===== config.mk =====
export PLATFORM = ihp-sg13g2
export DESIGN_NAME = syncfifo_wr_arb
export DESIGN_NICKNAME = d
export VERILOG_FILES = /design/src/rtl/syncfifo_pkg.sv /design/src/rtl/syncfifo_wr_arb_rr_pick.sv /design/src/rtl/syncfifo_wr_arb.sv
export SDC_FILE = /design/constraint.sdc
export NUM_CORES = 1
export LEC_CHECK = 0
export BUFFER_PORTS_ARGS = -buffer_cell sg13g2_buf_4
export CORE_AREA = 18 18 81 84
export DETAILED_ROUTE_END_ITERATION = 8
export DIE_AREA = 0 0 99 102
export PLACE_DENSITY = 0.7
export SLEW_MARGIN = 25
export SYNTH_ARGS = -nofsm -noshare
export SYNTH_HDL_FRONTEND = slang
export SYNTH_SLANG_ARGS = --single-unit

===== constraint.sdc =====
create_clock -name clk -period 1.8 [get_ports clk]
set_input_delay 0.36 -clock clk [delete_from_list [all_inputs] [get_ports clk]]
set_output_delay 0.36 -clock clk [all_outputs]
set_load 0.02 [all_outputs]

===== src/rtl/syncfifo_pkg.sv =====
// Shared types and defaults for syncfifo and its write-side arbiter.
// Arbiter state encoding and the FIFO data width live here.
package syncfifo_pkg;

  typedef enum logic {
    IDLE = 1'b0,
    BUSY = 1'b1
  } arb_state_e;

  localparam int FIFO_DW = 8;

endpackage


===== src/rtl/syncfifo_wr_arb_rr_pick.sv =====
// Round-robin pick: first valid index at or after i_ptr, wrapping.
// Purely combinational; o_any flags that some requester is valid.
module rr_pick #(
  parameter int N  = 4,
  parameter int PW = 2
) (
  input  logic [N-1:0]  i_valid,
  input  logic [PW-1:0] i_ptr,
  output logic [PW-1:0] o_idx,
  output logic          o_any
);

  logic [2*N-1:0] w_dbl;
  logic [N-1:0]   w_rot;
  logic [PW:0]    w_sum;

  // Rotate so bit k of w_rot is requester (i_ptr + k) mod N
  assign w_dbl = {i_valid, i_valid};
  assign w_rot = w_dbl[i_ptr +: N];
  assign o_any = |w_rot;

  always_comb begin
    w_sum = '0;
    o_idx = '0;
    for (int k = N - 1; k >= 0; k--) begin
      if (w_rot[k]) begin
        w_sum = {1'b0, i_ptr} + (PW+1)'(k);
        if (w_sum >= (PW+1)'(N)) begin
          w_sum = w_sum - (PW+1)'(N);
        end
        o_idx = w_sum[PW-1:0];
      end
    end
  end

endmodule


===== src/rtl/syncfifo_wr_arb.sv =====
// Round-robin write-port arbiter placing NREQ producers onto syncfifo.
// Bounded bursts, stalls on full, releases on burst end or producer idle.
module syncfifo_wr_arb
  import syncfifo_pkg::*;
#(
  parameter int NREQ      = 4,
  parameter int DW        = FIFO_DW,
  parameter int MAX_BURST = 4
) (
  input  logic               clk,
  input  logic               reset,
  input  logic [NREQ-1:0]    req_valid,
  input  logic [NREQ*DW-1:0] req_data,
  output logic [NREQ-1:0]    req_ready,
  input  logic               fifo_full,
  output logic               fifo_write_en,
  output logic [DW-1:0]      fifo_data_in,
  output logic [NREQ-1:0]    grant,
  output logic               busy
);

  localparam int PW = $clog2(NREQ);
  localparam int CW = $clog2(MAX_BURST + 1);

  arb_state_e    r_state;
  arb_state_e    w_state_nxt;
  logic [PW-1:0] r_owner;
  logic [PW-1:0] r_rr_ptr;
  logic [CW-1:0] r_beat_cnt;

  logic [PW-1:0]   w_pick_idx;
  logic            w_pick_any;
  logic [NREQ-1:0] w_own_oh;
  logic [DW-1:0]   w_own_data;
  logic            w_busy;
  logic            w_own_valid;
  logic            w_accept;
  logic            w_last;
  logic            w_release;
  logic [PW-1:0]   w_next_ptr;

  rr_pick #(
    .N  (NREQ),
    .PW (PW)
  ) u_pick (
    .i_valid (req_valid),
    .i_ptr   (r_rr_ptr),
    .o_idx   (w_pick_idx),
    .o_any   (w_pick_any)
  );

  always_comb begin
    w_own_oh   = '0;
    w_own_data = '0;
    for (int i = 0; i < NREQ; i++) begin
      if (r_owner == PW'(i)) begin
        w_own_oh[i] = 1'b1;
        w_own_data  = req_data[i*DW +: DW];
      end
    end
  end

  assign w_busy      = (r_state == BUSY);
  assign w_own_valid = |(req_valid & w_own_oh);
  assign w_accept    = w_busy & w_own_valid & ~fifo_full;
  assign w_last      = w_accept &
                       (r_beat_cnt == CW'(MAX_BURST - 1));
  // An idle producer frees the port even while the FIFO is full
  assign w_release   = w_busy & (w_last | ~w_own_valid);
  assign w_next_ptr  = (r_owner == PW'(NREQ - 1)) ?
                       '0 : r_owner + PW'(1);

  always_comb begin
    w_state_nxt = r_state;
    unique case (r_state)
      IDLE: if (w_pick_any) w_state_nxt = BUSY;
      BUSY: if (w_release)  w_state_nxt = IDLE;
      default: w_state_nxt = IDLE;
    endcase
  end

  always_ff @(posedge clk or negedge reset) begin
    if (!reset) begin
      r_state    <= IDLE;
      r_owner    <= '0;
      r_rr_ptr   <= '0;
      r_beat_cnt <= '0;
    end else begin
      r_state <= w_state_nxt;
      if (r_state == IDLE && w_pick_any) begin
        r_owner    <= w_pick_idx;
        r_beat_cnt <= '0;
      end
      if (w_accept) begin
        r_beat_cnt <= r_beat_cnt + CW'(1);
      end
      if (w_release) begin
        r_rr_ptr <= w_next_ptr;
      end
    end
  end

  assign busy          = w_busy;
  assign grant         = w_busy ? w_own_oh : '0;
  assign req_ready     = w_accept ? w_own_oh : '0;
  assign fifo_write_en = w_accept;
  assign fifo_data_in  = w_busy ? w_own_data : '0;

endmodule


==> results.sh, run 1 <==
export IMPL_critPathLaunchType="register"
export IMPL_p_leak_nw=128.4
export IMPL_grt_usage_pct=6.279
export IMPL_vias=869
export IMPL_synth_seq_cells=8
export IMPL_avgSynthCellArea_um2=15.85
export IMPL_syn_cell_area_mm2=0.001506
export IMPL_yosysUniqueCellTypes=25
export IMPL_ys_seq_area_share_pct=26.03
export IMPL_cts_resized_gates=0
export IMPL_synth_top_area_share_pct=26.03
export IMPL_hold_buffers=0
export IMPL_cts_buffers=3
export IMPL_core_area_mm2=0.004010
export IMPL_finalWeightedCongestion=0.6146
export IMPL_overflow=0
export IMPL_worstPathCellList="buf_1 > mux4_1 > and2_1 > buf_4"
export IMPL_rows=17
export IMPL_critical_path_class="reg -> out"
export IMPL_antenna_found_initial=0
export IMPL_dp_hpwl_um=3754
export IMPL_fmax_ghz=0.6262
export IMPL_drtAntennaViolNets=0
export IMPL_slew_viol_final=0
export IMPL_hold_viol_final=0
export IMPL_cts_tree="done"
export IMPL_syn2layout_area_growth_pct=52.29
export IMPL_final_nets=195
export IMPL_final_layout_size_suffix_gt1_share_pct=38.96
export IMPL_synth_cells=95
export IMPL_min_period_over_period_pct=88.72
export IMPL_drt_initial_drc_count=39
export IMPL_grt_max_degree=9
export IMPL_synthMuxAreaShare_pct=26.39
export IMPL_slew_headroom_pct=83.77
export IMPL_start_util_pct=37.56
export IMPL_dr_pass1_iters=4
export IMPL_wire_per_inst_um=28.15
export IMPL_die_h_um=102
export IMPL_drv_cap=0
export IMPL_routed_wl_um=4335
export IMPL_vdd_ir_drop_max_v=0.003585
export IMPL_synth_compound_area_share_pct=14.09
export IMPL_path_buf_inv=2
export IMPL_fp_dieW_um=99
export IMPL_taps=0
export IMPL_antenna_cells=0
export IMPL_slowest_delay_ns=0.35
export IMPL_synthFlopType="dfrbpq_1"
export IMPL_fillers=216
export IMPL_cp_max_fo=8
export IMPL_dieArea_mm2=0.01010
export IMPL_period_minus_slack_ns=1.597
export IMPL_drv_fanout=0
export IMPL_clock_latency_ns=0.16
export IMPL_holdWs_ns=0.3157
export IMPL_endpoint_kind="output port"
export IMPL_h_tree_depth=1
export IMPL_status="finished, final reports clean"
export IMPL_required_ns=1.44
export IMPL_p_per_area_mw_per_mm2=611.0
export IMPL_grt_pass1_vias=922
export IMPL_clock_sink_count=8
export IMPL_clkTransAtPathRegs_ns=0.05
export IMPL_avgViaCountPerCell=5.643
export IMPL_synth_comb_area_leader="multiplexers"
export IMPL_clock_path_buffers=2
export IMPL_rsz0062_at_grt="false"
export IMPL_synthTopCellsByCount="and2_1 (10), dfrbpq_1 (8), mux4_1 (8), nor2_1 (8), o21ai_1 (7)"
export IMPL_tightestPinTransition_ns=0.4070
export IMPL_synthTopCellsByArea="dfrbpq_1 (26%), mux4_1 (20%), and2_1 (6.0%), mux2_1 (4.8%), o21ai_1 (4.2%)"
export IMPL_synth_most_common_cell="and2_1"
export IMPL_synth_simple_area_share_pct=23.37
export IMPL_hp_class="reg -> reg"
export IMPL_finalSetupViolCount=0
export IMPL_cp_slowest_cell="buf_1"
export IMPL_cts_root_buf="buf_2"
export IMPL_finalSetupTns_ns=0
export IMPL_synth_fp_nets=134
export IMPL_worst_endpoint_arrival_ns=1.24
export IMPL_io_pins=57
export IMPL_path_delay_family="buffers and inverters"
export IMPL_synth_top_area_cell="dfrbpq_1"
export IMPL_port_buffers=56
export IMPL_synth_xor_area_share_pct=0.9639
export IMPL_ys_warn_count=1
export IMPL_drc=0
export IMPL_grt_pass1_wl_um=6753
export IMPL_finalClockSkew_ns=0.005060
export IMPL_cts_setup_buffers=0
final timing paths:
| kind | start | to | slack, ns | cells past startpoint |
|---|---|---|---|---|
| max | r_owner[1] | fifo_data_in[7] | 0.20 | 4 |
| min | r_beat_cnt[2] | r_beat_cnt[2] | 0.32 | 2 |
| max reg2reg | r_owner[0] | r_beat_cnt[2] | 0.66 | 6 |
| min reg2reg | r_beat_cnt[2] | r_beat_cnt[2] | 0.32 | 2 |
| max in group asynchronous | reset | busy | 1.36 | 1 |
| min in group asynchronous | reset | r_rr_ptr[0] | 0.42 | 1 |
per-layer routing:
layer   vias up  GRT usage [%]  routed length, µm
Metal4        0              0                 68
Metal1      479              -                  -
Metal2      378          14.72               2089
Metal5        -              0                  0
Metal3       12          10.74               2178
area by class of cell:
type / count / area, µm² / share of cell area [%]
inverter: 5 / 27.22 / 1.187
multi-input combinational: 74 / 976.1 / 42.56
timing repair buffer: 64 / 870.9 / 37.97
clock buffer: 3 / 27.22 / 1.187
sequential: 8 / 391.9 / 17.09
worst reg2reg max path, stage by stage (launching register included):
cell,delay (ns)
dfrbpq_1,0.24
buf_1,0.12
nor2b_1,0.14
nand3_1,0.19
buf_1,0.16
a22oi_1,0.09
nand2b_1,0.09
cells in the final DEF (no fill, tap or decap), types with 4 or more instances in the layout:
master,count
nand2_1,5
buf_1,8
mux4_1,8
nand4_1,4
nor2b_1,4
o21ai_1,7
and2_1,10
a21oi_1,5
nor2_1,8
buf_4,56
inv_1,5
nand2b_1,5
mux2_1,4
dfrbpq_1,8
where the power goes:
group	total (mW)	internal (mW)	switching (mW)
registers	0.395	0.341	0.0543
clock network	0.0745	0.0330	0.0414
logic	0.932	0.522	0.409
through the flow:
step	area [µm²]	utilization [%]	cells	power [mW]	worst slack (ns)
final	2293	57.19	154	1.401	0.2031
after global routing	2293	57.19	154	1.492	0.1396
after CTS	2293	57.19	154	1.412	0.1934
after detailed placement	2266	56.52	151	1.336	0.3796
after global placement	2266	56.52	151	1.313	0.4218
after floorplan	1506	-	95	1.036	0.5927
flip-flops by register name (all words and copies together), names as in the netlist:
signal	count
busy	1
r_owner	2
r_rr_ptr	2
r_beat_cnt	3
cell families (layout without fill, tap and decap cells):
kind of cell | count (synthesis) | in the layout
AND/OR/NAND/NOR | 40 | 40
AO/OA/AOI/OAI | 20 | 20
multiplexers | 13 | 13
buffers and inverters | 13 | 72
flip-flops | 8 | 8
XOR/XNOR | 1 | 1
No activity file was read; power rests on OpenSTA's default activity.
==> inputs of run 2 (changes only) <==
--- a/config.mk
+++ b/config.mk
@@ -10,6 +10,7 @@
 export DETAILED_ROUTE_END_ITERATION = 8
 export DIE_AREA = 0 0 99 102
 export PLACE_DENSITY = 0.7
+export RECOVER_POWER = 50
 export SLEW_MARGIN = 25
 export SYNTH_ARGS = -nofsm -noshare
 export SYNTH_HDL_FRONTEND = slang
==> run 2 against run 1 <==
Net effect: first-iteration DRC count down 5.1%; worst hold slack worse by 0.00053 ns; flip-flop and latch count is the same; cell count unchanged; non-clock buffer count did not move; total power down 0.63%; sequential power barely moved; critical path type unchanged; critical endpoint unchanged; largest power group unchanged.
==> results.sh, run 2 (synthesis results as in run 1) <==
export IMPL_avgViaCountPerCell=5.649
export IMPL_tightestPinTransition_ns=0.4070
export IMPL_layout_common_cells="buf_4 (53), buf_1 (11), and2_1 (10)"
export IMPL_io_pins=57
export IMPL_swShare_pct=36.23
export IMPL_clock_sink_count=8
export IMPL_combinationalPowerShare_pct=66.3
export IMPL_overflow=0
export IMPL_dpl_instance_area_mm2=0.002266
export IMPL_drv_cap=0
export IMPL_use_metal4_pct=0
export IMPL_fmax_ghz=0.6262
export IMPL_period_minus_slack_ns=1.597
export IMPL_power_net_switching_uw=504.5
export IMPL_drv_fanout=0
export IMPL_clkTransAtPathRegs_ns=0.05
export IMPL_cts_resized_gates=0
export IMPL_grt_usage_pct=6.279
export IMPL_finalWeightedCongestion=0.6146
export IMPL_slew_viol_final=0
export IMPL_slew_headroom_pct=83.77
export IMPL_grtUsagemetal2_pct=14.72
export IMPL_reg_top3="r_beat_cnt x3, r_owner x2, r_rr_ptr x2"
export IMPL_min_from="r_beat_cnt[2]"
export IMPL_r2r_end="r_beat_cnt[2]"
export IMPL_taps=0
export IMPL_worstSetupStartpoint="r_owner[1]"
export IMPL_finalClockSkew_ns=0.005672
export IMPL_r2r_cells=6
export IMPL_drtAntennaViolNets=0
export IMPL_dieArea_mm2=0.01010
export IMPL_final_nets=195
export IMPL_finalSetupTns_ns=0
export IMPL_cts_root_buf="buf_2"
export IMPL_port_buffers=56
export IMPL_min_period_over_period_pct=88.72
export IMPL_worstHoldPathCells=2
export IMPL_h_tree_depth=1
export IMPL_cts_setup_buffers=0
export IMPL_largest_register_ffs=3
export IMPL_power_frac_seq_pct=28.4
export IMPL_hold_buffers=0
export IMPL_r2r_start="r_owner[0]"
export IMPL_rsz0062_at_grt="false"
export IMPL_clock_latency_ns=0.16
export IMPL_required_ns=1.44
export IMPL_grt_pass1_vias=922
export IMPL_antenna_found_initial=0
export IMPL_metal3_usage_pct=10.74
export IMPL_r2r_slack_ns=0.65
export IMPL_hp_class="reg -> reg"
export IMPL_grt_max_degree=9
export IMPL_dr_pass1_iters=4
export IMPL_antenna_cells=0
export IMPL_endpoint_kind="output port"
export IMPL_vdd_ir_drop_max_v=0.003584
export IMPL_worst_endpoint_arrival_ns=1.24
export IMPL_final_common_cell="buf_4"
export IMPL_clock_power_share_pct=5.3
export IMPL_final_layout_size_suffix_gt1_share_pct=37.01
export IMPL_hold_end="r_beat_cnt[2]"
export IMPL_p_int_uw=887.9
export IMPL_cts_tree="done"
export IMPL_rows=17
export IMPL_die_h_um=102
export IMPL_clock_path_buffers=2
export IMPL_p_leak_nw=129.0
export IMPL_grt_busiest_layer="Metal2"
export IMPL_cp_max_fo=8
export IMPL_vias=870
export IMPL_critical_path_class="reg -> out"
export IMPL_status="finished, final reports clean"
export IMPL_critPathLaunchType="register"
export IMPL_finalSetupViolCount=0
export IMPL_core_area_mm2=0.004010
export IMPL_p_per_area_mw_per_mm2=613.0
export IMPL_dp_hpwl_um=3754
export IMPL_design_area_mm2=0.002272
export IMPL_fp_dieW_um=99
export IMPL_cts_buffers=3
export IMPL_syn2layout_area_growth_pct=50.84
export IMPL_grt_pass1_wl_um=6753
export IMPL_routed_wl_um=4349
export IMPL_drc=0
export IMPL_hold_viol_final=0
export IMPL_wire_per_inst_um=28.24
export IMPL_regMostFlops="r_beat_cnt"
export IMPL_start_util_pct=37.56
export IMPL_drt_initial_drc_count=37
## run 2: how the worst max path moves through the flow
stage	end	slack, ns	cells past startpoint
floorplan	req_ready[1]	0.59	4
global placement	fifo_data_in[3]	0.42	4
detailed placement	fifo_data_in[7]	0.38	4
CTS	fifo_data_in[7]	0.19	4
global route	fifo_data_in[6]	0.14	4
finish	fifo_data_in[7]	0.20	4
## run 2: critical path: stages, from the launching register on
cell,delay (ns)
dfrbpq_1,0.22
buf_1,0.35
mux4_1,0.32
and2_1,0.09
buf_4,0.09
## run 2: power by group through the flow
stage / Combinational, mW / Clock (mW) / Sequential [mW]
finish: 0.923 / 0.0742 / 0.395
detailed placement: 0.936 / 0 / 0.399
global route: 0.996 / 0.0830 / 0.404
global placement: 0.916 / 0 / 0.396
floorplan: 0.649 / 0 / 0.386
CTS: 0.940 / 0.0774 / 0.395
## run 2: routing by layer
layer | vias up | wire length, µm
Metal4 | 0 | 65
Metal3 | 12 | 2194
Metal2 | 379 | 2089
Metal5 | - | 0
Metal1 | 479 | -
## run 2: cell type report
type                    instances  area (µm²)
clock buffers                   3       27.22
flip-flops and latches          8       391.9
fillers                       219        1738
multi-input cells              74       976.1
repair buffers                 64       849.1
inverters                       5       27.22
## run 2: stage by stage
stage / hold WS (ns) / instances / setup WS, ns / total power, mW / util, %
finish: 0.3151 / 154 / 0.2030 / 1.393 / 56.65
global route: 0.3337 / 154 / 0.1396 / 1.483 / 56.65
CTS: 0.3168 / 154 / 0.1934 / 1.412 / 57.19
global placement: 0.3003 / 151 / 0.4218 / 1.313 / 56.52
detailed placement: 0.3010 / 151 / 0.3796 / 1.336 / 56.52
floorplan: 0.2845 / 95 / 0.5927 / 1.036 / -
==> inputs of run 3 (changes only) <==
--- a/config.mk
+++ b/config.mk
@@ -9,9 +9,10 @@
 export CORE_AREA = 18 18 81 84
 export DETAILED_ROUTE_END_ITERATION = 8
 export DIE_AREA = 0 0 99 102
-export PLACE_DENSITY = 0.7
+export PLACE_DENSITY = 0.72
 export RECOVER_POWER = 50
 export SLEW_MARGIN = 25
 export SYNTH_ARGS = -nofsm -noshare
 export SYNTH_HDL_FRONTEND = slang
 export SYNTH_SLANG_ARGS = --single-unit
+export TNS_END_PERCENT = 100
==> run 3 against run 2 <==
Net effect: clock skew decreased by 0.00077 ns; design area unchanged; via count fell by 1.1%; sequential share of layout area stayed put; first-iteration DRC count is 16% lower; die area did not move; flip-flop and latch count is the same; cell count stayed put; highest routed layer unchanged.
==> results.sh, run 3 (synthesis results as in run 1) <==
export IMPL_worst_endpoint_arrival_ns=1.17
export IMPL_core_area_mm2=0.004010
export IMPL_die_h_um=102
export IMPL_reg_top3="r_beat_cnt x3, r_owner x2, r_rr_ptr x2"
export IMPL_port_buffers=56
export IMPL_regMostFlops="r_beat_cnt"
export IMPL_finalClockSkew_ns=0.004902
export IMPL_dp_hpwl_um=3550
export IMPL_status="finished, final reports clean"
export IMPL_dr_pass1_iters=4
export IMPL_finalSetupTns_ns=0
export IMPL_dpl_instance_area_mm2=0.002268
export IMPL_clkTransAtPathRegs_ns=0.05
export IMPL_vias=860
export IMPL_slowest_delay_ns=0.34
export IMPL_critical_path_class="reg -> out"
export IMPL_drtAntennaViolNets=0
export IMPL_critPathLaunchType="register"
export IMPL_slew_headroom_pct=90.02
export IMPL_cts_buffers=3
export IMPL_clock_latency_ns=0.15
export IMPL_cts_resized_gates=0
export IMPL_final_layout_size_suffix_gt1_share_pct=37.01
export IMPL_cp_max_fo=7
export IMPL_wire_per_inst_um=25.99
export IMPL_largest_register_ffs=3
export IMPL_drv_cap=0
export IMPL_required_ns=1.44
export IMPL_clock_sink_count=8
export IMPL_io_pins=57
export IMPL_tightestPinTransition_ns=0.2502
export IMPL_hp_class="reg -> reg"
export IMPL_antenna_cells=0
export IMPL_cts_setup_buffers=0
export IMPL_cts_tree="done"
export IMPL_taps=0
export IMPL_finalSetupViolCount=0
export IMPL_grt_pass1_wl_um=6228
export IMPL_fp_dieW_um=99
export IMPL_routed_wl_um=4003
export IMPL_final_nets=195
export IMPL_min_period_over_period_pct=85.18
export IMPL_final_common_cell="buf_4"
export IMPL_rsz0062_at_grt="false"
export IMPL_cts_root_buf="buf_2"
export IMPL_vdd_ir_drop_max_v=0.003446
export IMPL_avgViaCountPerCell=5.584
export IMPL_antenna_found_initial=0
export IMPL_fmax_ghz=0.6522
export IMPL_rows=17
export IMPL_finalWeightedCongestion=0.5854
export IMPL_layout_common_cells="buf_4 (53), and2_1 (10), buf_1 (10)"
export IMPL_period_minus_slack_ns=1.533
export IMPL_slew_viol_final=0
export IMPL_design_area_mm2=0.002272
export IMPL_worstPathCellList="buf_2 > buf_1 > inv_1 > nor2_1 > buf_4"
export IMPL_p_leak_nw=128.6
export IMPL_start_util_pct=37.56
export IMPL_drc=0
export IMPL_drt_initial_drc_count=31
export IMPL_hold_buffers=0
export IMPL_hold_viol_final=0
export IMPL_grt_pass1_vias=929
export IMPL_cp_slowest_cell="dfrbpq_1"
export IMPL_grt_usage_pct=5.611
export IMPL_syn2layout_area_growth_pct=50.84
export IMPL_drv_fanout=0
export IMPL_grt_max_degree=9
export IMPL_h_tree_depth=1
export IMPL_endpoint_kind="output port"
export IMPL_p_per_area_mw_per_mm2=604.3
export IMPL_clock_path_buffers=2
export IMPL_dieArea_mm2=0.01010
export IMPL_overflow=0
-- run 3: changes by cell type in the layout (fill, tap and decap cells not counted) --
| cell | previous run | this run |
|---|---|---|
| buf_1 | 11 | 10 |
| buf_2 | 3 | 4 |
| mux2_1 | 4 | 5 |
| mux2_2 | 1 | 0 |
-- run 3: per-layer routing --
metal	up-vias	wire length, µm	track usage (%)
Metal5	-	0	0
Metal4	0	72	0
Metal3	11	1624	8.547
Metal2	370	2307	14.48
Metal1	479	-	-
-- run 3: path summary, 6_finish.rpt --
path	depth (start not counted)	from	endpoint	slack, ns
setup / recovery	5	r_owner[1]	req_ready[3]	0.27
hold / removal	2	r_rr_ptr[0]	r_rr_ptr[0]	0.32
setup reg to reg	5	r_owner[1]	r_beat_cnt[2]	0.54
hold reg to reg	2	r_rr_ptr[0]	r_rr_ptr[0]	0.32
max in group asynchronous	1	reset	r_beat_cnt[1]	1.21
min in group asynchronous	1	reset	r_beat_cnt[2]	0.56
-- run 3: area by class of cell --
class                           instances  area (µm²)
Fill cell                             221        1738
Clock buffer                            3       27.22
Sequential cell                         8       391.9
Multi-Input combinational cell         74       974.3
Inverter                                5       27.22
Timing Repair Buffer                   64       851.0
-- run 3: stage by stage --
| step | util (%) | hold slack [ns] | worst slack, ns | power, mW | instances |
|---|---|---|---|---|---|
| 2_1_floorplan | - | 0.2845 | 0.5927 | 1.036 | 95 |
| 3_3_place_gp | 56.56 | 0.2962 | 0.4479 | 1.314 | 151 |
| 3_5_place_dp | 56.56 | 0.3095 | 0.4107 | 1.329 | 151 |
| 4_1_cts | 57.24 | 0.3210 | 0.2318 | 1.398 | 154 |
| 5_1_grt | 56.65 | 0.3443 | 0.1499 | 1.462 | 154 |
| 6_report | 56.65 | 0.3171 | 0.2667 | 1.373 | 154 |
-- run 3: power by group --
part / total (mW) / internal (mW) / switching [mW]
Sequential: 0.404 / 0.341 / 0.0631
Combinational: 0.900 / 0.511 / 0.389
Clock: 0.0681 / 0.0329 / 0.0351
Total: 1.37 / 0.885 / 0.488
-- run 3: worst max-delay path: cells and delay by family (launching register included) --
family                 cells  cell delay (ns)
buffers and inverters      4             0.61
and+or+nand+nor            1             0.08
DFF                        1             0.34
